Note: the PDK is modified. The flow below ran on IHP SG13G2 with a modified .lib file, in which the cells' delays, pin capacitances and power were randomly rescaled. The results are therefore not those of the original IHP SG13G2. The other PDK files (.lef, .gds, wire RC) are unchanged.

File: src/rtl/control_sequencer_pkg.sv
// cpu_defs: opcodes (ALU op == opcode), FSM state encoding, and the
// lookup of the last execute state for each opcode.
package cpu_defs;

  localparam logic [4:0] OP_LD   = 5'b00000;
  localparam logic [4:0] OP_LDI  = 5'b00001;
  localparam logic [4:0] OP_ST   = 5'b00010;
  localparam logic [4:0] OP_ADD  = 5'b00011;
  localparam logic [4:0] OP_SUB  = 5'b00100;
  localparam logic [4:0] OP_AND  = 5'b00101;
  localparam logic [4:0] OP_OR   = 5'b00110;
  localparam logic [4:0] OP_ROR  = 5'b00111;
  localparam logic [4:0] OP_ROL  = 5'b01000;
  localparam logic [4:0] OP_SHR  = 5'b01001;
  localparam logic [4:0] OP_SHRA = 5'b01010;
  localparam logic [4:0] OP_SHL  = 5'b01011;
  localparam logic [4:0] OP_ADDI = 5'b01100;
  localparam logic [4:0] OP_ANDI = 5'b01101;
  localparam logic [4:0] OP_ORI  = 5'b01110;
  localparam logic [4:0] OP_DIV  = 5'b01111;
  localparam logic [4:0] OP_MUL  = 5'b10000;
  localparam logic [4:0] OP_NEG  = 5'b10001;
  localparam logic [4:0] OP_NOT  = 5'b10010;
  localparam logic [4:0] OP_BR   = 5'b10011;
  localparam logic [4:0] OP_JR   = 5'b10100;
  localparam logic [4:0] OP_JAL  = 5'b10101;
  localparam logic [4:0] OP_IN   = 5'b10110;
  localparam logic [4:0] OP_OUT  = 5'b10111;
  localparam logic [4:0] OP_MFLO = 5'b11000;
  localparam logic [4:0] OP_MFHI = 5'b11001;
  localparam logic [4:0] OP_NOP  = 5'b11010;
  localparam logic [4:0] OP_HALT = 5'b11011;

  typedef enum logic [3:0] {
    RESET_ST = 4'd0,
    T0       = 4'd1,
    T1       = 4'd2,
    T2       = 4'd3,
    T3       = 4'd4,
    T4       = 4'd5,
    T5       = 4'd6,
    T6       = 4'd7,
    T7       = 4'd8,
    HALT     = 4'd9
  } state_t;

  // Final execute state; unknown opcodes fall through to T3 (nop).
  function automatic state_t last_st(input logic [4:0] op);
    if (op inside {OP_LD, OP_ST})
      return T7;
    if (op inside {OP_MUL, OP_DIV, OP_BR})
      return T6;
    if (op inside {[OP_ADD:OP_ORI], OP_LDI})
      return T5;
    if (op inside {OP_JAL, OP_NEG, OP_NOT})
      return T4;
    return T3;
  endfunction

endpackage

File: src/rtl/control_sequencer_if.sv
// Control bus between sequencer (master) and datapath (slave).
// Inputs: Stop, IR, CON_out. Outputs: all strobes, operation, Run.
interface control_sequencer_if;
  logic        Stop;
  logic [31:0] IR;
  logic        CON_out;
  logic PCout, Zlowout, ZHighout, MDRout;
  logic HIout, LOout, Cout, InPortout;
  logic MARin, Zin, PCin, MDRin, IRin;
  logic Yin, HIin, LOin, OutPortin;
  logic IncPC, Read, Write;
  logic GRA, GRB, GRC, Rin, Rout;
  logic BAout, CON_in;
  logic [4:0] operation;
  logic Run;

  modport master (
    input  Stop, IR, CON_out,
    output PCout, Zlowout, ZHighout, MDRout,
    output HIout, LOout, Cout, InPortout,
    output MARin, Zin, PCin, MDRin, IRin,
    output Yin, HIin, LOin, OutPortin,
    output IncPC, Read, Write,
    output GRA, GRB, GRC, Rin, Rout,
    output BAout, CON_in, operation, Run
  );

  modport slave (
    output Stop, IR, CON_out,
    input  PCout, Zlowout, ZHighout, MDRout,
    input  HIout, LOout, Cout, InPortout,
    input  MARin, Zin, PCin, MDRin, IRin,
    input  Yin, HIin, LOin, OutPortin,
    input  IncPC, Read, Write,
    input  GRA, GRB, GRC, Rin, Rout,
    input  BAout, CON_in, operation, Run
  );
endinterface

File: src/rtl/control_sequencer.sv
// Hardwired fetch/execute FSM driving datapath control strobes.
// Ports: Clock, Reset (sync, active-high), bus (control_sequencer_if.master).
module control_sequencer
  import cpu_defs::*;
(
  input  logic Clock,
  input  logic Reset,
  control_sequencer_if.master bus
);

  state_t     r_state;
  state_t     w_next;
  logic [4:0] w_op;
  logic       w_exec;

  assign w_op   = bus.IR[31:27];
  assign w_exec = r_state inside {T3, T4, T5, T6, T7};

  always_ff @(posedge Clock) begin
    if (Reset) r_state <= RESET_ST;
    else       r_state <= w_next;
  end

  always_comb begin
    w_next = r_state;
    unique case (r_state)
      RESET_ST: w_next = T0;
      T0:       w_next = T1;
      T1:       w_next = T2;
      T2:       w_next = T3;
      HALT:     w_next = HALT;
      default: begin
        if (w_op == OP_HALT)
          w_next = HALT;
        else if (r_state == last_st(w_op))
          w_next = bus.Stop ? HALT : T0;
        else
          w_next = state_t'(r_state + 4'd1);
      end
    endcase
  end

  always_comb begin
    bus.PCout = 1'b0; bus.Zlowout = 1'b0;
    bus.ZHighout = 1'b0; bus.MDRout = 1'b0;
    bus.HIout = 1'b0; bus.LOout = 1'b0;
    bus.Cout = 1'b0; bus.InPortout = 1'b0;
    bus.MARin = 1'b0; bus.Zin = 1'b0;
    bus.PCin = 1'b0; bus.MDRin = 1'b0;
    bus.IRin = 1'b0; bus.Yin = 1'b0;
    bus.HIin = 1'b0; bus.LOin = 1'b0;
    bus.OutPortin = 1'b0; bus.IncPC = 1'b0;
    bus.Read = 1'b0; bus.Write = 1'b0;
    bus.GRA = 1'b0; bus.GRB = 1'b0;
    bus.GRC = 1'b0; bus.Rin = 1'b0;
    bus.Rout = 1'b0; bus.BAout = 1'b0;
    bus.CON_in = 1'b0;
    bus.operation = 5'd0;
    bus.Run = (r_state != HALT);

    unique case (r_state)
      T0: begin
        bus.PCout = 1'b1; bus.MARin = 1'b1;
        bus.IncPC = 1'b1; bus.PCin = 1'b1;
      end
      T1: begin
        bus.Read = 1'b1; bus.MDRin = 1'b1;
      end
      T2: begin
        bus.MDRout = 1'b1; bus.IRin = 1'b1;
      end
      default: ;
    endcase

    if (w_exec) begin
      unique case (1'b1)
        (w_op inside {[OP_ADD:OP_ORI]}): begin
          unique case (r_state)
            T3: begin
              bus.GRB = 1'b1; bus.Rout = 1'b1; bus.Yin = 1'b1;
            end
            T4: begin
              bus.Zin = 1'b1;
              if (w_op <= OP_SHL) begin
                bus.GRC = 1'b1; bus.Rout = 1'b1;
                bus.operation = w_op;
              end else begin
                bus.Cout = 1'b1;
                bus.operation = (w_op == OP_ADDI) ? OP_ADD :
                                (w_op == OP_ANDI) ? OP_AND : OP_OR;
              end
            end
            T5: begin
              bus.Zlowout = 1'b1; bus.GRA = 1'b1; bus.Rin = 1'b1;
            end
            default: ;
          endcase
        end
        (w_op inside {OP_MUL, OP_DIV}): begin
          unique case (r_state)
            T3: begin
              bus.GRA = 1'b1; bus.Rout = 1'b1; bus.Yin = 1'b1;
            end
            T4: begin
              bus.GRB = 1'b1; bus.Rout = 1'b1; bus.Zin = 1'b1;
              bus.operation = w_op;
            end
            T5: begin
              bus.Zlowout = 1'b1; bus.LOin = 1'b1;
            end
            T6: begin
              bus.ZHighout = 1'b1; bus.HIin = 1'b1;
            end
            default: ;
          endcase
        end
        (w_op inside {OP_LD, OP_LDI, OP_ST}): begin
          unique case (r_state)
            T3: begin
              bus.GRB = 1'b1; bus.BAout = 1'b1; bus.Yin = 1'b1;
            end
            T4: begin
              bus.Cout = 1'b1; bus.Zin = 1'b1;
              bus.operation = OP_ADD;
            end
            T5: begin
              bus.Zlowout = 1'b1;
              if (w_op == OP_LDI) begin
                bus.GRA = 1'b1; bus.Rin = 1'b1;
              end else begin
                bus.MARin = 1'b1;
              end
            end
            T6: begin
              bus.MDRin = 1'b1;
              if (w_op == OP_ST) begin
                bus.GRA = 1'b1; bus.Rout = 1'b1;
              end else begin
                bus.Read = 1'b1;
              end
            end
            T7: begin
              if (w_op == OP_ST) begin
                bus.Write = 1'b1;
              end else begin
                bus.MDRout = 1'b1; bus.GRA = 1'b1; bus.Rin = 1'b1;
              end
            end
            default: ;
          endcase
        end
        (w_op == OP_BR): begin
          unique case (r_state)
            T3: begin
              bus.GRA = 1'b1; bus.Rout = 1'b1; bus.CON_in = 1'b1;
            end
            T4: begin
              bus.PCout = 1'b1; bus.Yin = 1'b1;
            end
            T5: begin
              bus.Cout = 1'b1; bus.Zin = 1'b1;
              bus.operation = OP_ADD;
            end
            T6: begin
              bus.Zlowout = bus.CON_out;
              bus.PCin = bus.CON_out;
            end
            default: ;
          endcase
        end
        (w_op == OP_JR): begin
          if (r_state == T3) begin
            bus.GRA = 1'b1; bus.Rout = 1'b1; bus.PCin = 1'b1;
          end
        end
        (w_op == OP_JAL): begin
          if (r_state == T3) begin
            bus.PCout = 1'b1; bus.GRB = 1'b1; bus.Rin = 1'b1;
          end else if (r_state == T4) begin
            bus.GRA = 1'b1; bus.Rout = 1'b1; bus.PCin = 1'b1;
          end
        end
        (w_op inside {OP_MFHI, OP_MFLO, OP_IN}): begin
          if (r_state == T3) begin
            bus.HIout = (w_op == OP_MFHI);
            bus.LOout = (w_op == OP_MFLO);
            bus.InPortout = (w_op == OP_IN);
            bus.GRA = 1'b1; bus.Rin = 1'b1;
          end
        end
        (w_op == OP_OUT): begin
          if (r_state == T3) begin
            bus.GRA = 1'b1; bus.Rout = 1'b1; bus.OutPortin = 1'b1;
          end
        end
        (w_op inside {OP_NEG, OP_NOT}): begin
          if (r_state == T3) begin
            bus.GRB = 1'b1; bus.Rout = 1'b1; bus.Zin = 1'b1;
            bus.operation = w_op;
          end else if (r_state == T4) begin
            bus.Zlowout = 1'b1; bus.GRA = 1'b1; bus.Rin = 1'b1;
          end
        end
        default: ;
      endcase
    end
  end

endmodule

File: src/flat_wrapper.sv
// flat-port wrapper written by rule: the top's interface ports become plain ports
module control_sequencer_flat import cpu_defs::*;
  (Clock, Reset, bus_Stop, bus_IR, bus_CON_out, bus_PCout, bus_Zlowout, bus_ZHighout, bus_MDRout, bus_HIout, bus_LOout, bus_Cout, bus_InPortout, bus_MARin, bus_Zin, bus_PCin, bus_MDRin, bus_IRin, bus_Yin, bus_HIin, bus_LOin, bus_OutPortin, bus_IncPC, bus_Read, bus_Write, bus_GRA, bus_GRB, bus_GRC, bus_Rin, bus_Rout, bus_BAout, bus_CON_in, bus_operation, bus_Run);
  control_sequencer_if bus_i ();
  input  logic Clock;
  input  logic Reset;
  input wire logic [$bits(bus_i.Stop)-1:0] bus_Stop;
  input wire logic [$bits(bus_i.IR)-1:0] bus_IR;
  input wire logic [$bits(bus_i.CON_out)-1:0] bus_CON_out;
  output wire logic [$bits(bus_i.PCout)-1:0] bus_PCout;
  output wire logic [$bits(bus_i.Zlowout)-1:0] bus_Zlowout;
  output wire logic [$bits(bus_i.ZHighout)-1:0] bus_ZHighout;
  output wire logic [$bits(bus_i.MDRout)-1:0] bus_MDRout;
  output wire logic [$bits(bus_i.HIout)-1:0] bus_HIout;
  output wire logic [$bits(bus_i.LOout)-1:0] bus_LOout;
  output wire logic [$bits(bus_i.Cout)-1:0] bus_Cout;
  output wire logic [$bits(bus_i.InPortout)-1:0] bus_InPortout;
  output wire logic [$bits(bus_i.MARin)-1:0] bus_MARin;
  output wire logic [$bits(bus_i.Zin)-1:0] bus_Zin;
  output wire logic [$bits(bus_i.PCin)-1:0] bus_PCin;
  output wire logic [$bits(bus_i.MDRin)-1:0] bus_MDRin;
  output wire logic [$bits(bus_i.IRin)-1:0] bus_IRin;
  output wire logic [$bits(bus_i.Yin)-1:0] bus_Yin;
  output wire logic [$bits(bus_i.HIin)-1:0] bus_HIin;
  output wire logic [$bits(bus_i.LOin)-1:0] bus_LOin;
  output wire logic [$bits(bus_i.OutPortin)-1:0] bus_OutPortin;
  output wire logic [$bits(bus_i.IncPC)-1:0] bus_IncPC;
  output wire logic [$bits(bus_i.Read)-1:0] bus_Read;
  output wire logic [$bits(bus_i.Write)-1:0] bus_Write;
  output wire logic [$bits(bus_i.GRA)-1:0] bus_GRA;
  output wire logic [$bits(bus_i.GRB)-1:0] bus_GRB;
  output wire logic [$bits(bus_i.GRC)-1:0] bus_GRC;
  output wire logic [$bits(bus_i.Rin)-1:0] bus_Rin;
  output wire logic [$bits(bus_i.Rout)-1:0] bus_Rout;
  output wire logic [$bits(bus_i.BAout)-1:0] bus_BAout;
  output wire logic [$bits(bus_i.CON_in)-1:0] bus_CON_in;
  output wire logic [$bits(bus_i.operation)-1:0] bus_operation;
  output wire logic [$bits(bus_i.Run)-1:0] bus_Run;
  assign bus_i.Stop = bus_Stop;
  assign bus_i.IR = bus_IR;
  assign bus_i.CON_out = bus_CON_out;
  assign bus_PCout = bus_i.PCout;
  assign bus_Zlowout = bus_i.Zlowout;
  assign bus_ZHighout = bus_i.ZHighout;
  assign bus_MDRout = bus_i.MDRout;
  assign bus_HIout = bus_i.HIout;
  assign bus_LOout = bus_i.LOout;
  assign bus_Cout = bus_i.Cout;
  assign bus_InPortout = bus_i.InPortout;
  assign bus_MARin = bus_i.MARin;
  assign bus_Zin = bus_i.Zin;
  assign bus_PCin = bus_i.PCin;
  assign bus_MDRin = bus_i.MDRin;
  assign bus_IRin = bus_i.IRin;
  assign bus_Yin = bus_i.Yin;
  assign bus_HIin = bus_i.HIin;
  assign bus_LOin = bus_i.LOin;
  assign bus_OutPortin = bus_i.OutPortin;
  assign bus_IncPC = bus_i.IncPC;
  assign bus_Read = bus_i.Read;
  assign bus_Write = bus_i.Write;
  assign bus_GRA = bus_i.GRA;
  assign bus_GRB = bus_i.GRB;
  assign bus_GRC = bus_i.GRC;
  assign bus_Rin = bus_i.Rin;
  assign bus_Rout = bus_i.Rout;
  assign bus_BAout = bus_i.BAout;
  assign bus_CON_in = bus_i.CON_in;
  assign bus_operation = bus_i.operation;
  assign bus_Run = bus_i.Run;
  control_sequencer u_core (.Clock(Clock), .Reset(Reset), .bus(bus_i));
endmodule
File: config.mk
export PLATFORM = ihp-sg13g2
export DESIGN_NAME = control_sequencer_flat
export DESIGN_NICKNAME = d
export VERILOG_FILES = /design/src/rtl/control_sequencer_pkg.sv /design/src/rtl/control_sequencer_if.sv /design/src/rtl/control_sequencer.sv /design/src/flat_wrapper.sv
export SDC_FILE = /design/constraint.sdc
export NUM_CORES = 1
export LEC_CHECK = 0
export BUFFER_PORTS_ARGS = -buffer_cell sg13g2_buf_4
export CAP_MARGIN = 20
export CORE_UTILIZATION = 35
export DETAILED_ROUTE_END_ITERATION = 12
export LIB_FILES = /design/modified/sg13g2_stdcell_typ_1p20V_25C.lib
export SLEW_MARGIN = 20
export SYNTH_ARGS = -nofsm -noshare
export SYNTH_HDL_FRONTEND = slang
export SYNTH_SLANG_ARGS = --single-unit
File: constraint.sdc
create_clock -name Clock -period 2.1 [get_ports Clock]
set_input_delay 0.42 -clock Clock [delete_from_list [all_inputs] [get_ports Clock]]
set_output_delay 0.42 -clock Clock [all_outputs]
set_load 0.01 [all_outputs]
File: ihp-sg13g2_excerpts/config.mk
# Some lines of ihp-sg13g2/config.mk
# The design's config.mk overrides what is set with ?=.
export DONT_USE_CELLS += \
sg13g2_lgcp_1 \
sg13g2_sighold \
sg13g2_slgcp_1 \
sg13g2_dfrbp_2
export MIN_ROUTING_LAYER    ?= Metal2
export MAX_ROUTING_LAYER    ?= Metal5
File: ihp-sg13g2_excerpts/tech.lef
# Some lines of ihp-sg13g2/lef/sg13g2_tech.lef
LAYER Metal1
  TYPE ROUTING ;
  DIRECTION HORIZONTAL ;
  PITCH 0.42 ;
  WIDTH 0.16 ;
END Metal1
LAYER Metal2
  TYPE ROUTING ;
  DIRECTION VERTICAL ;
  PITCH 0.48 ;
  WIDTH 0.20 ;
END Metal2
LAYER Metal3
  TYPE ROUTING ;
  DIRECTION HORIZONTAL ;
  PITCH 0.42 ;
  WIDTH 0.20 ;
END Metal3
LAYER Metal4
  TYPE ROUTING ;
  DIRECTION VERTICAL ;
  PITCH 0.48 ;
  WIDTH 0.20 ;
END Metal4
LAYER Metal5
  TYPE ROUTING ;
  DIRECTION HORIZONTAL ;
  PITCH 0.42 ;
  WIDTH 0.20 ;
END Metal5
# Some lines of ihp-sg13g2/lef/sg13g2_stdcell.lef
SITE CoreSite
  CLASS CORE ;
  SIZE 0.48 BY 3.78 ;
END CoreSite
File: ihp-sg13g2_excerpts/setRC.tcl
# Some lines of ihp-sg13g2/setRC.tcl
# Resistance in kohm and capacitance in pF, per um of wire. Final timing uses extracted values instead.
set_layer_rc -layer Metal2 -resistance 2.53519E-03 -capacitance 1.69121E-04
set_layer_rc -layer Metal3 -resistance 1.54329E-03 -capacitance 1.82832E-04
set_layer_rc -layer Metal4 -resistance 6.31424E-04 -capacitance 1.66454E-04
set_layer_rc -layer Metal5 -resistance 6.84051E-04 -capacitance 8.57431E-05
set_wire_rc -signal -resistance 2.07259E-03 -capacitance 1.73072E-04
set_wire_rc -clock -resistance 2.48603E-03 -capacitance 1.44812E-04
File: ihp-sg13g2_excerpts/modified/cells.lib
/* modified .lib: these are not the original PDK's values */
/* An excerpt, not the whole library; the values are the modified ones that the flow read. Cells:
   for some kinds of gate, the type with the most total area after synthesis of the first run. Some
   cells of the worst setup path after synthesis of the first run are included. Delay tables are
   given for some arcs of that path, cut to the rows and columns near its slews and loads. Where
   several tables fit an arc's edges, the slowest sets its delay; tables that set no delay on this
   path are left out. Further tables are examples, with their first few index points only.
   Everything else is left out. */
/* /design/modified/sg13g2_stdcell_typ_1p20V_25C.lib (modified) */
library (sg13g2_stdcell_typ_1p20V_25C) {
  delay_model : table_lookup;
  capacitive_load_unit (1,pf);
  leakage_power_unit : "1pW";
  time_unit : "1ns";
  voltage_unit : "1V";
  nom_voltage : 1.2;
  power_lut_template (POWER_7x7ds1) {
    variable_1 : input_transition_time;
    variable_2 : total_output_net_capacitance;
  }
  lu_table_template (TIMING_DELAY_7x7ds1) {
    variable_1 : input_net_transition;
    variable_2 : total_output_net_capacitance;
  }
  power_lut_template (passive_POWER_7x1ds1) {
    variable_1 : input_transition_time;
  }
  cell (sg13g2_a21oi_1) {
    area : 9.072;
    cell_leakage_power : 95.0159;
    pin (Y) {
      direction : "output";
      function : "!((A1*A2)+B1)";
      timing () {
        related_pin : "A1";
        timing_sense : negative_unate;
        timing_type : combinational;
        cell_rise (TIMING_DELAY_7x7ds1) {
          index_1 ("0.0186, 0.0966");
          index_2 ("0.001, 0.0234");
          values ( \
            "0.0473793, 0.18049", \
            "0.0733743, 0.213274" \
          );
        }
      }
    }
    pin (A1) {
      direction : "input";
      capacitance : 0.00310434;
      rise_capacitance : 0.0030755;
      fall_capacitance : 0.00313318;
    }
    pin (A2) {
      direction : "input";
      capacitance : 0.00314097;
      rise_capacitance : 0.00318869;
      fall_capacitance : 0.00309325;
    }
    pin (B1) {
      direction : "input";
      capacitance : 0.00296464;
      rise_capacitance : 0.00303726;
      fall_capacitance : 0.00289202;
    }
  }
  cell (sg13g2_and2_1) {
    area : 9.072;
    cell_leakage_power : 89.4465;
    pin (X) {
      direction : "output";
      function : "(A*B)";
      timing () {
        related_pin : "B";
        timing_sense : positive_unate;
        timing_type : combinational;
        cell_fall (TIMING_DELAY_7x7ds1) {
          index_1 ("0.0186, 0.0966");
          index_2 ("0.001, 0.0234");
          values ( \
            "0.0442403, 0.0849348", \
            "0.0701034, 0.111612" \
          );
        }
      }
    }
    pin (A) {
      direction : "input";
      capacitance : 0.00284767;
      rise_capacitance : 0.00284969;
      fall_capacitance : 0.00284563;
    }
    pin (B) {
      direction : "input";
      capacitance : 0.00284045;
      rise_capacitance : 0.00290024;
      fall_capacitance : 0.00278067;
    }
  }
  cell (sg13g2_buf_1) {
    area : 7.2576;
    cell_leakage_power : 125.761;
    pin (X) {
      direction : "output";
      function : "A";
      timing () {
        related_pin : "A";
        timing_sense : positive_unate;
        timing_type : combinational;
        cell_fall (TIMING_DELAY_7x7ds1) {
          index_1 ("0.0186, 0.0966");
          index_2 ("0.001, 0.0234, 0.039");
          values ( \
            "0.0426856, 0.0873917, 0.115647", \
            "0.0692399, 0.11513, 0.143439" \
          );
        }
      }
    }
    pin (A) {
      direction : "input";
      capacitance : 0.00258026;
      rise_capacitance : 0.00261371;
      fall_capacitance : 0.00254682;
    }
  }
  cell (sg13g2_dfrbpq_1) {
    area : 48.9888;
    cell_leakage_power : 316.52;
    pin (Q) {
      direction : "output";
      function : "IQ";
      timing () {
        related_pin : "CLK";
        timing_sense : non_unate;
        timing_type : rising_edge;
        cell_rise (TIMING_DELAY_7x7ds1) {
          index_1 ("0.0186, 0.0966");
          index_2 ("0.001, 0.0234, 0.039");
          values ( \
            "0.168817, 0.23928, 0.286062", \
            "0.209394, 0.280478, 0.327385" \
          );
        }
      }
    }
    pin (CLK) {
      direction : "input";
      capacitance : 0.00246502;
      rise_capacitance : 0.00264272;
      fall_capacitance : 0.00225769;
      internal_power () {
        rise_power (passive_POWER_7x1ds1) {
          index_1 ("0.0186, 0.0966");
          values ( \
            "0.0115991, 0.0111935" \
          );
        }
      }
    }
    pin (D) {
      direction : "input";
      capacitance : 0.00126346;
      rise_capacitance : 0.00125448;
      fall_capacitance : 0.00127245;
    }
    pin (RESET_B) {
      direction : "input";
      capacitance : 0.00452713;
      rise_capacitance : 0.00453597;
      fall_capacitance : 0.00451976;
    }
    ff (IQ,IQN) {
      clear : "RESET_B'";
      clocked_on : "CLK";
      next_state : "D";
    }
  }
  cell (sg13g2_inv_1) {
    area : 5.4432;
    cell_leakage_power : 74.9738;
    pin (Y) {
      direction : "output";
      function : "!(A)";
      timing () {
        related_pin : "A";
        timing_sense : negative_unate;
        timing_type : combinational;
        cell_rise (TIMING_DELAY_7x7ds1) {
          index_1 ("0.0186, 0.0966");
          index_2 ("0.001, 0.0234, 0.039");
          values ( \
            "0.0271454, 0.112064, 0.169141", \
            "0.0525801, 0.16814, 0.227491" \
          );
        }
      }
    }
    pin (A) {
      direction : "input";
      capacitance : 0.00326889;
      rise_capacitance : 0.00332789;
      fall_capacitance : 0.00320991;
    }
  }
  cell (sg13g2_mux2_1) {
    area : 18.144;
    cell_leakage_power : 177.364;
    pin (X) {
      direction : "output";
      function : "(!S*A0)+(S*A1)";
      timing () {
        related_pin : "A0";
        timing_sense : positive_unate;
        timing_type : combinational;
        cell_rise (TIMING_DELAY_7x7ds1) {
          index_1 ("0.0186, 0.0966");
          index_2 ("0.001, 0.0234, 0.039");
          values ( \
            "0.104202, 0.197346, 0.255893", \
            "0.151042, 0.244625, 0.3033" \
          );
        }
      }
    }
    pin (A0) {
      direction : "input";
      capacitance : 0.00264152;
      rise_capacitance : 0.00268186;
      fall_capacitance : 0.00260118;
    }
    pin (A1) {
      direction : "input";
      capacitance : 0.00274038;
      rise_capacitance : 0.00278056;
      fall_capacitance : 0.0027002;
    }
    pin (S) {
      direction : "input";
      capacitance : 0.00479779;
      rise_capacitance : 0.00484176;
      fall_capacitance : 0.00475383;
    }
  }
  cell (sg13g2_nand2_1) {
    area : 7.2576;
    cell_leakage_power : 69.8712;
    pin (Y) {
      direction : "output";
      function : "!(A*B)";
      timing () {
        related_pin : "B";
        timing_sense : negative_unate;
        timing_type : combinational;
        cell_fall (TIMING_DELAY_7x7ds1) {
          index_1 ("0.174, 0.3294, 0.6408");
          index_2 ("0.001, 0.0234, 0.039");
          values ( \
            "0.059177, 0.157087, 0.211202", \
            "0.0738665, 0.198069, 0.258955", \
            "0.09338, 0.261836, 0.336837" \
          );
        }
      }
    }
    pin (A) {
      direction : "input";
      capacitance : 0.00225103;
      rise_capacitance : 0.00228356;
      fall_capacitance : 0.00221849;
    }
    pin (B) {
      direction : "input";
      capacitance : 0.00232293;
      rise_capacitance : 0.0024149;
      fall_capacitance : 0.00223096;
    }
  }
  cell (sg13g2_nor2_1) {
    area : 7.2576;
    cell_leakage_power : 86.2404;
    pin (Y) {
      direction : "output";
      function : "!(A+B)";
      internal_power () {
        related_pin : "B";
        rise_power (POWER_7x7ds1) {
          index_1 ("0.0186, 0.0966");
          index_2 ("0.001, 0.0234, 0.039");
          values ( \
            "0.00161027, 0.00191146, 0.00191327", \
            "0.00155014, 0.00172886, 0.00175447" \
          );
        }
      }
    }
    pin (A) {
      direction : "input";
      capacitance : 0.00243254;
      rise_capacitance : 0.00240974;
      fall_capacitance : 0.00245534;
    }
    pin (B) {
      direction : "input";
      capacitance : 0.00233525;
      rise_capacitance : 0.00239422;
      fall_capacitance : 0.00227627;
    }
  }
  cell (sg13g2_nor4_1) {
    area : 10.8864;
    pin (Y) {
      direction : "output";
      function : "!(A+B+C+D)";
      timing () {
        related_pin : "B";
        timing_sense : negative_unate;
        timing_type : combinational;
        cell_rise (TIMING_DELAY_7x7ds1) {
          index_1 ("0.0186, 0.0966, 0.174");
          index_2 ("0.001, 0.0234, 0.039");
          values ( \
            "0.114302, 0.38915, 0.57789", \
            "0.140116, 0.41623, 0.605586", \
            "0.157379, 0.437864, 0.627617" \
          );
        }
      }
    }
    pin (A) {
      direction : "input";
      capacitance : 0.0023894;
      rise_capacitance : 0.00236192;
      fall_capacitance : 0.00241687;
    }
    pin (B) {
      direction : "input";
      capacitance : 0.0024024;
      rise_capacitance : 0.0023951;
      fall_capacitance : 0.0024097;
    }
    pin (C) {
      direction : "input";
      capacitance : 0.00237786;
      rise_capacitance : 0.00238894;
      fall_capacitance : 0.00236678;
    }
    pin (D) {
      direction : "input";
      capacitance : 0.00226607;
      rise_capacitance : 0.00233957;
      fall_capacitance : 0.00219258;
    }
  }
  cell (sg13g2_o21ai_1) {
    area : 9.072;
    cell_leakage_power : 151.968;
    pin (Y) {
      direction : "output";
      function : "!((A1+A2)*B1)";
      timing () {
        related_pin : "B1";
        timing_sense : negative_unate;
        timing_type : combinational;
        when : "(!A1 * A2)";
        cell_rise (TIMING_DELAY_7x7ds1) {
          index_1 ("0.0186, 0.0966");
          index_2 ("0.001, 0.0234");
          values ( \
            "0.0343368, 0.136061", \
            "0.0654895, 0.192905" \
          );
        }
        cell_fall (TIMING_DELAY_7x7ds1) {
          index_1 ("0.0186, 0.0966, 0.174");
          index_2 ("0.001, 0.0234");
          values ( \
            "0.0399976, 0.164302", \
            "0.0672275, 0.216026", \
            "0.081687, 0.260242" \
          );
        }
      }
      internal_power () {
        related_pin : "B1";
        rise_power (POWER_7x7ds1) {
          index_1 ("0.0186, 0.0966");
          index_2 ("0.001, 0.0234");
          values ( \
            "0.00158805, 0.00206962", \
            "0.00144423, 0.0018483" \
          );
        }
      }
    }
    pin (A1) {
      direction : "input";
      capacitance : 0.00364127;
      rise_capacitance : 0.00374131;
      fall_capacitance : 0.00354123;
    }
    pin (A2) {
      direction : "input";
      capacitance : 0.00360785;
      rise_capacitance : 0.00380974;
      fall_capacitance : 0.00340595;
    }
    pin (B1) {
      direction : "input";
      capacitance : 0.0034664;
      rise_capacitance : 0.00356359;
      fall_capacitance : 0.00336921;
    }
  }
  cell (sg13g2_or4_1) {
    area : 14.5152;
    cell_leakage_power : 155.136;
    pin (X) {
      direction : "output";
      function : "(A+B+C+D)";
      timing () {
        related_pin : "A";
        timing_sense : positive_unate;
        timing_type : combinational;
        cell_rise (TIMING_DELAY_7x7ds1) {
          index_1 ("0.0186, 0.0966");
          index_2 ("0.001, 0.0234, 0.039");
          values ( \
            "0.0520135, 0.105637, 0.13966", \
            "0.0851851, 0.138691, 0.172725" \
          );
        }
      }
    }
    pin (A) {
      direction : "input";
      capacitance : 0.00212204;
      rise_capacitance : 0.00213284;
      fall_capacitance : 0.00211124;
    }
    pin (B) {
      direction : "input";
      capacitance : 0.00204766;
      rise_capacitance : 0.00207645;
      fall_capacitance : 0.00201889;
    }
    pin (C) {
      direction : "input";
      capacitance : 0.0020208;
      rise_capacitance : 0.0020626;
      fall_capacitance : 0.001979;
    }
    pin (D) {
      direction : "input";
      capacitance : 0.00195348;
      rise_capacitance : 0.00203899;
      fall_capacitance : 0.00186797;
    }
  }
  cell (sg13g2_tiehi) {
    area : 7.2576;
    cell_leakage_power : 52.2595;
    pin (L_HI) {
      direction : "output";
      function : "1";
    }
  }
  cell (sg13g2_xnor2_1) {
    area : 14.5152;
    cell_leakage_power : 122.703;
    pin (Y) {
      direction : "output";
      function : "!(A^B)";
      timing () {
        related_pin : "A";
        timing_sense : non_unate;
        timing_type : combinational;
        cell_rise (TIMING_DELAY_7x7ds1) {
          index_1 ("0.0186, 0.0966");
          index_2 ("0.001, 0.0234, 0.039");
          values ( \
            "0.0391652, 0.134219, 0.19897", \
            "0.0589952, 0.15738, 0.222393" \
          );
        }
      }
    }
    pin (A) {
      direction : "input";
      capacitance : 0.00460987;
      rise_capacitance : 0.00463708;
      fall_capacitance : 0.00458265;
    }
    pin (B) {
      direction : "input";
      capacitance : 0.00417241;
      rise_capacitance : 0.00418988;
      fall_capacitance : 0.00415495;
    }
  }
}
# results with the modified .lib
* After elaboration in Yosys (flattened, before gate mapping)
Index checks and enable logic that the tools add are counted.
Widths: inputs -> output; s select.
** Storage, ports and cells
- Register bits after elaboration :: 4
- Logic and storage cells :: 178
- Input bits :: 36
- Output and inout bits :: 33
** Operators by class
- Reduce and logical (&&, ||, !) cells :: 20
- Order comparisons :: 3
- Multiplexer cells :: 126
- Equality and inequality tests :: 27
- $add $sub $neg :: 1
** Operator list (number)
- $mux 1 :: 89
- $eq 5x5->1 const B :: 11
- $mux 4 :: 13
- $mux 5 :: 6
- $pmux 5 s5 :: 1
- $pmux 4 s5 :: 1
- $eq 4x3->1 const B :: 4
- $eq 5x4->1 const B :: 3
- $pmux 1 s3 :: 5
- $reduce_bool 3->1 :: 4
- $le 5x4->1 const B :: 2
- $pmux 1 s2 :: 5
- $reduce_or 5->1 :: 2
- $eq 4x2->1 const B :: 2
- $eq 4x4->1 const B :: 2
- $pmux 1 s4 :: 2
- $reduce_bool 2->1 :: 4
- $reduce_or 4->1 :: 2
- $mux 2 :: 3
- $reduce_or 2->1 :: 3
- $eq 5x1->1 const B :: 1
- $eq 5x2->1 const B :: 1
- $ge 5x2->1 const B :: 1
- $logic_not 5->1 :: 1
- 9 further kinds :: 9

* Logic depth before layout (Yosys ltp)
Gate-level depths: netlist of the first run.
- Depth after elaboration :: 27
- Gate-level depth with buffers :: 8
- Mapped depth without buffers :: 6

* Worst setup path after synthesis of the first run
OpenSTA, ideal clock, no wires.
- Path type :: input port to output port
- Start point :: in bus_IR[28]
- End point :: out bus_operation[1]
- Stages :: 8
- Buffers on the path :: 2
- Setup slack :: 0.481 ns
- Required time :: 1.680 ns
- Arrival time :: 1.199 ns
- Cell sequence :: buf_1 and2_1 buf_1 nor4_1 nand2_1 o21ai_1 o21ai_1 nand2_1
** Between the ends
- Cells in the longest elaborated chain, start to end :: 7
- Elaborated cells between the ends (all ways) :: 25
- Those cells by class :: 3 x order compare; 9 x eq/ne; 8 x mux; 5 x reduce/logical
** Ends and longest elaborated chain
- start: declaration :: line flat_wrapper.sv:8 : input wire logic [$bits(bus_i.IR)-1:0] bus_IR;
- $eq 5x4->1 :: line control_sequencer.sv:90 : (w_op == OP_ANDI) ? OP_AND : OP_OR;
- $mux 2 :: line control_sequencer.sv:90
- $mux 5 :: line control_sequencer.sv:89 : bus.operation = (w_op == OP_ADDI) ? OP_ADD :
- $mux 5 :: line control_sequencer.sv:84 : if (w_op <= OP_SHL) begin
- $mux 5 :: line control_sequencer.sv:78 : unique case (r_state)
- $pmux 5 s5 (*) :: line control_sequencer.sv:76 : unique case (1'b1)
- $mux 5 (*) :: line control_sequencer.sv:75 : if (w_exec) begin
- end: declaration :: line flat_wrapper.sv:37 : output wire logic [$bits(bus_i.operation)-1:0] bus_operation;
Every way passes the cells marked *; elsewhere a longest branch is shown, timed or not.

* Final worst setup path of the first run
- Start point :: reg u_core.r_state[2]
- End point :: out bus_operation[1]
** Between the ends
- Cells in the longest elaborated chain, start to end :: 4
- Elaborated cells between the ends (all ways) :: 13
- Those cells by class :: 5 x eq/ne; 7 x mux; 1 x reduce/logical
** Ends and longest elaborated chain
- start: declaration :: line control_sequencer.sv:11 : state_t r_state;
- start signal: assignment :: line control_sequencer.sv:21 : else r_state <= w_next;
- $eq 4x3->1, on equally long branches
- $mux 5 (tied with other cells) :: line control_sequencer.sv:197 : if (r_state == T3) begin
- $pmux 5 s5 :: line control_sequencer.sv:76
- $mux 5 (*) :: line control_sequencer.sv:75
Marked as above.

* Use of the excerpt's cells after synthesis of the first run
** Instances and area
- nor2_1 :: number 31, area 225.0 um2
- dfrbpq_1 :: number 4, area 196.0 um2
- o21ai_1 :: number 19, area 172.4 um2
- nand2_1 :: number 23, area 166.9 um2
- a21oi_1 :: number 16, area 145.2 um2
- buf_1 :: number 15, area 108.9 um2
- nor4_1 :: number 8, area 87.1 um2
- and2_1 :: number 7, area 63.5 um2
- inv_1 :: number 8, area 43.5 um2
- or4_1 :: number 2, area 29.0 um2
- mux2_1 :: number 1, area 18.1 um2
- xnor2_1 :: number 1, area 14.5 um2
- tiehi :: number 1, area 7.3 um2
- types not in the excerpt (15) :: number 66, area 693.0 um2
- total :: number 202, area 1970.3 um2

* Cell delays on the worst setup path before layout of the first run
OpenSTA, ideal clock, no wires.
** Start of the path
- Path type :: input port to output port
- Input arrival :: 0.4200 ns
** Arcs
- buf_1 :: arc A -> X, edge in and out fall -> fall, input slew 0.0000 ns, fanout 10, load 0.0268 pF, arc delay 0.0869 ns
- and2_1 :: arc B -> X, edge in and out fall -> fall, input slew 0.0727 ns, fanout 1, load 0.0026 pF, arc delay 0.0650 ns
- buf_1 :: arc A -> X, edge in and out fall -> fall, input slew 0.0153 ns, fanout 9, load 0.0224 pF, arc delay 0.0843 ns
- nor4_1 :: arc B -> Y, edge in and out fall -> rise, input slew 0.0624 ns, fanout 4, load 0.0110 pF, arc delay 0.2515 ns
- nand2_1 :: arc B -> Y, edge in and out rise -> fall, input slew 0.2511 ns, fanout 2, load 0.0056 pF, arc delay 0.0892 ns
- o21ai_1 :: arc B1 -> Y, edge in and out fall -> rise, input slew 0.0717 ns, fanout 1, load 0.0036 pF, arc delay 0.0692 ns
- o21ai_1 :: arc B1 -> Y, edge in and out rise -> fall, input slew 0.1105 ns, fanout 1, load 0.0022 pF, arc delay 0.0783 ns
- nand2_1 :: arc B -> Y, edge in and out fall -> rise, input slew 0.0560 ns, fanout 1, load 0.0100 pF, arc delay 0.0543 ns
** End of the path
- Arrival time :: 1.1986 ns
- Required time :: 1.6800 ns
- Setup slack :: 0.4814 ns

# results with the modified .lib
==> results of run 1 <==
==> metrics by stage <==
step                      util, %  hold WS (ns)  cells  area [µm²]  setup slack [ns]
after floorplan                 -        0.3782    205        1992            0.4814
after global placement      49.78        0.3524    256        2660            0.2768
after detailed placement    49.78        0.3577    256        2660            0.2561
after CTS                   50.59        0.3632    259        2703            0.2324
after global routing        50.59        0.4000    259        2703           0.07494
final                       50.59        0.3623    259        2703            0.2321
==> cell usage in the layout (no fill, tap or decap), types with 2 or more instances in the layout <==
cell / count
a21oi_1: 16
o21ai_1: 19
nand2b_1: 12
a22oi_1: 3
buf_4: 44
nand2_1: 23
nand3_1: 7
and2_1: 7
inv_1: 8
nand3b_1: 2
or4_1: 2
nor4_1: 8
nor2_1: 31
a21o_1: 7
and4_1: 2
nand4_1: 5
or2_1: 2
tiehi: 4
or3_1: 2
dfrbpq_1: 4
nor3_1: 12
nor2b_1: 8
buf_1: 25
==> routing by layer <==
metal   GRT usage, %  vias to the layer above  part of all wire [%]
Metal1             -                      813                     -
Metal2         14.90                      675                    50
Metal3         10.47                       20                    49
Metal4             0                        0                   1.5
Metal5             0                        -                     0
==> logic make-up after synthesis <==
group,after synthesis,synth area share [%]
other,1,0.3683
buffers and inverters,23,7.735
AOI/OAI and AO/OA,47,23.75
and+or+nand+nor,124,55.80
DFF,4,9.945
xor gates and xnor gates,2,1.473
muxes,1,0.9209
==> report_power, final <==
part	switching, mW	total (mW)	internal [mW]
clock network	0.0188	0.0479	0.0290
registers	0.00349	0.117	0.113
logic	0.0638	0.0959	0.0321
total	0.0861	0.260	0.174
==> worst max-delay path by stage <==
stage,end,slack (ns),depth (start not counted)
2_1_floorplan,bus_operation[1],0.48,8
3_3_place_gp,u_core.r_state[3]$_SDFF_PP0_,0.28,8
3_5_place_dp,u_core.r_state[3]$_SDFF_PP0_,0.26,8
4_1_cts,bus_operation[1],0.23,7
5_1_grt,bus_operation[1],0.07,7
6_report,bus_operation[1],0.23,7
==> cell type report <==
| class | instances | area [µm²] | area share [%] |
|---|---|---|---|
| multi-input cells | 174 | 1615 | 59.73 |
| repair buffers | 66 | 776.6 | 28.72 |
| flip-flops and latches | 4 | 196.0 | 7.248 |
| clock buffers | 3 | 43.55 | 1.611 |
| inverters | 8 | 43.55 | 1.611 |
| tie cells | 4 | 29.03 | 1.074 |
==> flow_metrics.py, run 1 <==
metrics = {
    "synth": {
        "synth_top_area_share_pct": 11.42,
        "yosys_warnings": 1,
        "ys_seq_area_share_pct": 9.945,
        "syn_area_mm2": 0.001970,
        "synth_common_cells": "nor2_1, nand2_1, o21ai_1",
        "ys_ff_latch": 4,
        "synth_top_flop_cell": "dfrbpq_1",
        "post_synth_num_cell_types": 28,
        "synth_area_per_cell_um2": 9.755,
        "synth.area.top_cells": "nor2_1, dfrbpq_1, o21ai_1, nand2_1, a21oi_1",
        "synth.most_common_cell": "nor2_1",
        "yosys.area.top_type": "nor2_1",
        "netlist_instances": 202,
    },
    "clock_tree": {
        "ctsHoldBuffers": 0,
        "h-tree-depth": 1,
        "numClockSinks": 4,
        "cts_setup_buffers": 0,
        "cts_buffers": 3,
        "clk_pin_slew_worst_paths_ns": 0.02,
        "cts_tree": "built",
        "cts_root_buf": "buf_4",
        "clock_path_buffers": 2,
        "cts_resized": 0,
        "clock_latency_ns": 0.12,
    },
    "critical_path": {
        "critPathSlowestCell": "nor3_1",
        "slowest_delay_ns": 0.45,
        "cp_max_fo": 7,
        "crit_family": "simple AND/OR/NAND/NOR gates",
        "rr_worst_depth": 6,
        "crit_path_cell_trace": "nand2b_1 -> nor3_1 -> nand2_1 -> o21ai_1 -> o21ai_1 -> nand2_1 -> buf_4",
        "critical_path_buf_inv_count": 1,
        "critPathLaunchType": "register",
        "r2r-end": "u_core.r_state[3]$_SDFF_PP0_",
        "r2r-start": "u_core.r_state[3]$_SDFF_PP0_",
        "worstSetupPathType": "register to primary output",
        "endpoint_kind": "primary output",
        "crit_required_ns": 1.68,
        "cp.arrival_ns": 1.45,
        "crit_start": "u_core.r_state[2]$_SDFF_PP0_",
        "rrSetupSlack_ns": 0.78,
    },
    "sta": {
        "worstMarginPinSlew_ns": 0.5225,
        "maxSlewHeadroom_pct": 79.16,
        "drv_fanout": 0,
        "finalSetupViolations": 0,
        "fmax_ghz": 0.5354,
        "tns_ns": 0,
        "finalHoldViolCount": 0,
        "period_needed_ns": 1.868,
        "grt_setup_unrepaired": "no",
        "slew_viol_final": 0,
        "period_share_pct": 88.95,
        "finClkSkew_ns": 0.001012,
    },
    "detailed_routing": {
        "wl_metal4_um": 81,
        "vias": 1508,
        "ant_nets": 0,
        "vias_per_cell": 5.822,
        "routed_wl_mm": 5.482,
        "wl_metal2_mm": 2.722,
        "drcViolationCount": 0,
        "drtIter0Drc": 111,
        "wl_metal3_mm": 2.677,
        "routedWlPerCell_um": 21.17,
        "drt_first_pass_iters": 4,
    },
    "die": {
        "rows": 19,
        "dieHeight_um": 110.0,
        "die_w_um": 110.0,
        "start_util_pct": 36.88,
        "core_mm2": 0.005343,
        "io_pins": 69,
        "dieArea_mm2": 0.01211,
        "n_tap_cell": 0,
    },
    "global_routing": {
        "grt.overflow.total": 0,
        "antenna_found_initial": 0,
        "grt_max_degree": 9,
        "grt_pass1_vias": 1560,
        "track_usage_pct": 6.210,
        "grt_pass1_wl_mm": 8.870,
    },
    "outcome": {
        "status": "finished, final reports clean",
    },
    "hold_path": {
        "hold-path-endpoint": "u_core.r_state[0]$_SDFF_PP0_",
        "holdPathStages": 1,
        "hp-class": "register to register",
        "hp-start": "u_core.r_state[0]$_SDFF_PP0_",
    },
    "final_layout": {
        "largest_reg_flops": 4,
        "top_register": "u_core.r_state",
        "top_regs": "u_core.r_state (4)",
        "drive_gt1_share_pct": 17.76,
        "fillers": 345,
        "syn_to_final_growth_pct": 37.20,
        "antennaDiodeCount": 0,
        "final_nets": 297,
    },
    "place": {
        "hpwlAfterDp_mm": 4.617,
        "globalplace.congestion": 0.4757,
        "port_buffers": 41,
    },
    "power": {
        "power_density_mw_per_mm2": 96.35,
        "p_leak_nw": 165.0,
        "total_power_mw": 0.2605,
        "vdd_drop_max_v": 0.001713,
    },
    "job": {
        "drv_cap": 0,
    },
}
No activity file was read; power rests on OpenSTA's default activity.
==> inputs of run 2 (changes only) <==
--- a/config.mk
+++ b/config.mk
@@ -10,6 +10,7 @@
 export CORE_UTILIZATION = 35
 export DETAILED_ROUTE_END_ITERATION = 12
 export LIB_FILES = /design/modified/sg13g2_stdcell_typ_1p20V_25C.lib
+export PLACE_DENSITY = 0.63
 export SLEW_MARGIN = 20
 export SYNTH_ARGS = -nofsm -noshare
 export SYNTH_HDL_FRONTEND = slang
# results with the modified .lib
==> flow_metrics.py, run 2 (synthesis results as in run 1) <==
metrics = {
    "sta": {
        "maxSlewHeadroom_pct": 83.55,
        "tns_ns": 0,
        "worst_slack_ns": 0.3370,
        "period_share_pct": 83.95,
        "period_needed_ns": 1.763,
        "drv_fanout": 0,
        "finalSetupViolations": 0,
        "fmax_ghz": 0.5672,
        "finalHoldViolCount": 0,
        "grt_setup_unrepaired": "no",
        "timing.hold.ws_ns": 0.4224,
        "slew_viol_final": 0,
        "finClkSkew_ns": 0.0001403,
        "worstMarginPinSlew_ns": 0.4126,
    },
    "final_layout": {
        "fin_area_mm2": 0.002703,
        "final_nets": 297,
        "final_cell_mix": "buf_4, nor2_1, buf_1",
        "fillers": 355,
        "syn_to_final_growth_pct": 37.20,
        "drive_gt1_share_pct": 17.76,
        "instances_no_fill": 259,
        "antennaDiodeCount": 0,
        "top_regs": "u_core.r_state (4)",
        "top_register": "u_core.r_state",
        "final_common_cell": "buf_4",
        "final_util_pct": 50.59,
        "largest_reg_flops": 4,
    },
    "detailed_routing": {
        "ant_nets": 0,
        "drt_first_pass_iters": 4,
        "vias_per_cell": 5.919,
        "wl_metal3_mm": 2.801,
        "drcViolationCount": 0,
        "wl_metal2_mm": 2.551,
        "routedWlPerCell_um": 21.29,
        "drtIter0Drc": 80,
        "wl_metal4_um": 161,
        "vias": 1533,
        "routed_wl_mm": 5.514,
    },
    "power": {
        "pwr-share-seq_pct": 44.3,
        "power_density_mw_per_mm2": 97.06,
        "total_power_mw": 0.2624,
        "switchingPower_mw": 0.08794,
        "p_int_mw": 0.1743,
        "comb_power_share_pct": 36.9,
        "p_leak_nw": 165.0,
        "pwr-share-clk_pct": 18.8,
        "vdd_drop_max_v": 0.001075,
        "swShare_pct": 33.51,
    },
    "critical_path": {
        "rrSetupSlack_ns": 0.87,
        "critPathLaunchType": "input port",
        "cp_max_fo": 8,
        "endpoint_kind": "primary output",
        "worstSetupPathType": "input port to primary output",
        "cp.arrival_ns": 1.34,
        "crit_required_ns": 1.68,
    },
    "outcome": {
        "status": "finished, final reports clean",
    },
    "global_routing": {
        "antenna_found_initial": 0,
        "grt_max_degree": 9,
        "grt_pass1_wl_mm": 9.057,
        "track_usage_pct": 6.406,
        "grt.overflow.total": 0,
        "grt_pass1_vias": 1556,
    },
    "place": {
        "globalplace.congestion": 0.4939,
        "place_ws_ns": 0.3399,
        "dpl_cell_area_mm2": 0.002660,
        "hpwlAfterDp_mm": 4.689,
        "dp.cells": 256,
        "port_buffers": 41,
    },
    "clock_tree": {
        "cts_setup_buffers": 0,
        "clock_path_buffers": 2,
        "ctsHoldBuffers": 0,
        "numClockSinks": 4,
        "cts_buffers": 3,
        "h-tree-depth": 1,
        "clk_pin_slew_worst_paths_ns": 0.02,
        "cts_tree": "built",
        "cts_resized": 0,
        "clock_latency_ns": 0.12,
        "cts_root_buf": "buf_4",
    },
    "job": {
        "drv_cap": 0,
    },
    "die": {
        "rows": 19,
        "die_w_um": 110.0,
        "start_util_pct": 36.88,
        "core_mm2": 0.005343,
        "dieHeight_um": 110.0,
        "dieArea_mm2": 0.01211,
        "io_pins": 69,
        "n_tap_cell": 0,
    },
    "hold_path": {
        "hp-class": "input port to register",
    },
}
-- run 2: cell type report --
cell class | instances | area, µm² | area share, %
clock buffer | 3 | 43.55 | 1.611
inverter | 8 | 43.55 | 1.611
multi-input combinational | 174 | 1615 | 59.73
sequential | 4 | 196.0 | 7.248
tie | 4 | 29.03 | 1.074
timing repair buffer | 66 | 776.6 | 28.72
-- run 2: final timing paths --
kind | endpoint | depth (start not counted) | startpoint
setup reg to reg | u_core.r_state[3]$_SDFF_PP0_ | 6 | u_core.r_state[3]$_SDFF_PP0_
hold / removal | u_core.r_state[0]$_SDFF_PP0_ | 2 | Reset
setup / recovery | bus_GRA | 8 | bus_IR[28]
hold reg to reg | u_core.r_state[2]$_SDFF_PP0_ | 3 | u_core.r_state[2]$_SDFF_PP0_
-- run 2: power by group through the flow --
stage | combinational [mW] | clock (mW) | sequential (mW)
finish | 0.0969 | 0.0493 | 0.116
global route | 0.111 | 0.0568 | 0.117
floorplan | 0.0577 | 0 | 0.116
CTS | 0.0970 | 0.0512 | 0.116
detailed placement | 0.0965 | 0 | 0.117
global placement | 0.0964 | 0 | 0.117
-- run 2: metal layers --
layer,track usage [%],share of wire (%),vias up
Metal5,0,0,-
Metal4,0.07949,2.9,0
Metal3,11.39,51,29
Metal2,14.51,46,690
Metal1,-,-,814
-- run 2: critical path, stage by stage --
cell	delay [ns]
buf_4	0.06
buf_1	0.10
nor4_1	0.31
and2_1	0.13
nand2_1	0.05
a21o_1	0.13
nand4_1	0.05
buf_4	0.08
==> inputs of run 3 (changes only) <==
--- a/config.mk
+++ b/config.mk
@@ -5,12 +5,13 @@
 export SDC_FILE = /design/constraint.sdc
 export NUM_CORES = 1
 export LEC_CHECK = 0
+export ABC_AREA = 1
 export BUFFER_PORTS_ARGS = -buffer_cell sg13g2_buf_4
 export CAP_MARGIN = 20
 export CORE_UTILIZATION = 35
 export DETAILED_ROUTE_END_ITERATION = 12
 export LIB_FILES = /design/modified/sg13g2_stdcell_typ_1p20V_25C.lib
-export PLACE_DENSITY = 0.63
+export PLACE_DENSITY = 0.66
 export SLEW_MARGIN = 20
 export SYNTH_ARGS = -nofsm -noshare
 export SYNTH_HDL_FRONTEND = slang
==> constraint.sdc (replaced) <==
create_clock -name Clock -period 1.7 [get_ports Clock]
set_input_delay 0.34 -clock Clock [delete_from_list [all_inputs] [get_ports Clock]]
set_output_delay 0.34 -clock Clock [all_outputs]
set_load 0.01 [all_outputs]
# results with the modified .lib
==> flow_metrics.py, run 3 <==
metrics = {
    "outcome": {
        "status": "finished, final reports clean",
    },
    "critical_path": {
        "critPathLaunchType": "input port",
        "cp_max_fo": 7,
        "crit_family": "simple AND/OR/NAND/NOR gates",
        "crit_path_cell_trace": "buf_4 -> nand2_2 -> inv_4 -> nand3_1 -> inv_2 -> nor2_1 -> a21oi_1 -> o21ai_1 -> nand3_1 -> buf_4",
        "endpoint_kind": "primary output",
        "critical_path_buf_inv_count": 4,
        "crit_required_ns": 1.36,
        "slowest_delay_ns": 0.18,
        "worstSetupPathType": "input port to primary output",
        "critPathSlowestCell": "nand3_1",
        "cp.arrival_ns": 1.24,
    },
    "die": {
        "dieHeight_um": 103.9,
        "start_util_pct": 37.90,
        "rows": 17,
        "n_tap_cell": 0,
        "die_w_um": 103.9,
        "dieArea_mm2": 0.01079,
        "core_mm2": 0.004380,
        "io_pins": 69,
    },
    "power": {
        "p_leak_nw": 125.8,
        "vdd_drop_max_v": 0.002814,
        "power_density_mw_per_mm2": 123.6,
        "total_power_mw": 0.2912,
    },
    "synth": {
        "synth_top_area_share_pct": 15.74,
        "synth_area_per_cell_um2": 9.122,
        "ys_seq_area_share_pct": 11.80,
        "synth.area.top_cells": "nor2_1, nand2_1, dfrbpq_1, nand3_1, inv_1",
        "synth_common_cells": "nor2_1, nand2_1, inv_1",
        "synth.most_common_cell": "nor2_1",
        "syn_area_mm2": 0.001660,
        "yosys.area.top_type": "nor2_1",
        "netlist_instances": 182,
        "yosys_warnings": 1,
        "post_synth_num_cell_types": 24,
        "ys_ff_latch": 4,
        "synth_top_flop_cell": "dfrbpq_1",
    },
    "sta": {
        "finalSetupViolations": 0,
        "timing.hold.ws_ns": 0.3457,
        "grt_setup_unrepaired": "no",
        "maxSlewHeadroom_pct": 91.86,
        "tns_ns": 0,
        "slew_viol_final": 0,
        "period_share_pct": 93.10,
        "finClkSkew_ns": 0.004081,
        "worstMarginPinSlew_ns": 0.2041,
        "fmax_ghz": 0.6319,
        "drv_fanout": 0,
        "period_needed_ns": 1.583,
        "finalHoldViolCount": 0,
        "worst_slack_ns": 0.1174,
    },
    "clock_tree": {
        "clock_path_buffers": 2,
        "ctsHoldBuffers": 0,
        "h-tree-depth": 1,
        "cts_root_buf": "buf_2",
        "cts_buffers": 3,
        "clock_latency_ns": 0.11,
        "cts_tree": "built",
        "numClockSinks": 4,
        "clk_pin_slew_worst_paths_ns": 0.02,
    },
    "global_routing": {
        "grt_pass1_wl_mm": 7.948,
        "grt_pass1_vias": 1314,
        "grt_max_degree": 8,
        "antenna_found_initial": 0,
        "grt.overflow.total": 0,
        "track_usage_pct": 6.420,
    },
    "final_layout": {
        "antennaDiodeCount": 0,
        "final_common_cell": "buf_4",
        "final_nets": 273,
        "final_util_pct": 53.81,
        "regArea_um2": 197.8,
        "drive_gt1_share_pct": 28.94,
        "fillers": 303,
        "largest_reg_flops": 4,
        "top_register": "u_core.r_state",
        "top_regs": "u_core.r_state (4)",
        "multi_input_area_mm2": 0.001277,
        "syn_to_final_growth_pct": 41.97,
        "final_cell_mix": "buf_4, nor2_1, nand2_1",
    },
    "place": {
        "port_buffers": 41,
        "globalplace.congestion": 0.4793,
        "hpwlAfterDp_mm": 4.222,
        "place_ws_ns": 0.1532,
    },
    "detailed_routing": {
        "drcViolationCount": 0,
        "vias_per_cell": 5.549,
        "drtIter0Drc": 96,
        "routedWlPerCell_um": 20.93,
        "vias": 1304,
        "drt_first_pass_iters": 4,
        "ant_nets": 0,
        "wl_metal4_um": 170,
        "routed_wl_mm": 4.919,
        "wl_metal2_mm": 2.374,
        "wl_metal3_mm": 2.374,
    },
    "hold_path": {
        "hp-class": "register to register",
    },
    "job": {
        "drv_cap": 0,
    },
}
run 3: where the power goes:
part	switching [mW]	internal (mW)
Combinational	0.0690	0.0324
Sequential	0.00363	0.140
Clock	0.0266	0.0193
Total	0.0992	0.192
run 3: through the flow:
stage / instances / cell area, µm²
floorplan: 185 / 1682
global route: 235 / 2357
finish: 235 / 2357
global placement: 228 / 2292
CTS: 231 / 2319
detailed placement: 228 / 2292
run 3: what timing repair did:
| action | CTS | global route |
|---|---|---|
| gates resized for setup | 0 | 3 |
| setup buffers | 0 | 4 |
| endpoints found under the setup margin | 0 | 8 |
run 3: layout make-up:
cell class	instances	area share (%)
inverter	29	7.621
tie	4	1.232
sequential	4	8.391
multi-input combinational	147	54.20
clock buffer	3	1.155
timing repair buffer	48	27.41
run 3: cell families after synthesis:
group	synth area share [%]
flops	11.80
compound gates	11.36
simple gates	61.64
buf+inv	11.26
xor+xnor	3.497
other cells	0.4372
run 3: routing by layer:
metal | part of all wire, % | GRT usage (%) | vias up
Metal5 | 0 | 0 | -
Metal2 | 48 | 15.98 | 586
Metal1 | - | - | 685
Metal4 | 3.5 | 0 | 0
Metal3 | 48 | 10.40 | 33
run 3: path summary, 6_finish.rpt:
check	from	endpoint	slack [ns]	cells after the start
setup reg to reg	u_core.r_state[3]$_SDFF_PP0_	u_core.r_state[0]$_SDFF_PP0_	0.76	9
setup / recovery	bus_IR[28]	bus_Rout	0.12	10
hold reg to reg	u_core.r_state[2]$_SDFF_PP0_	u_core.r_state[2]$_SDFF_PP0_	0.35	2
hold / removal	u_core.r_state[2]$_SDFF_PP0_	u_core.r_state[2]$_SDFF_PP0_	0.35	2
run 3: worst min-delay path, stage by stage, from the launching register on:
cell,delay (ns)
dfrbpq_2,0.22
xnor2_1,0.06
nor2_1,0.03
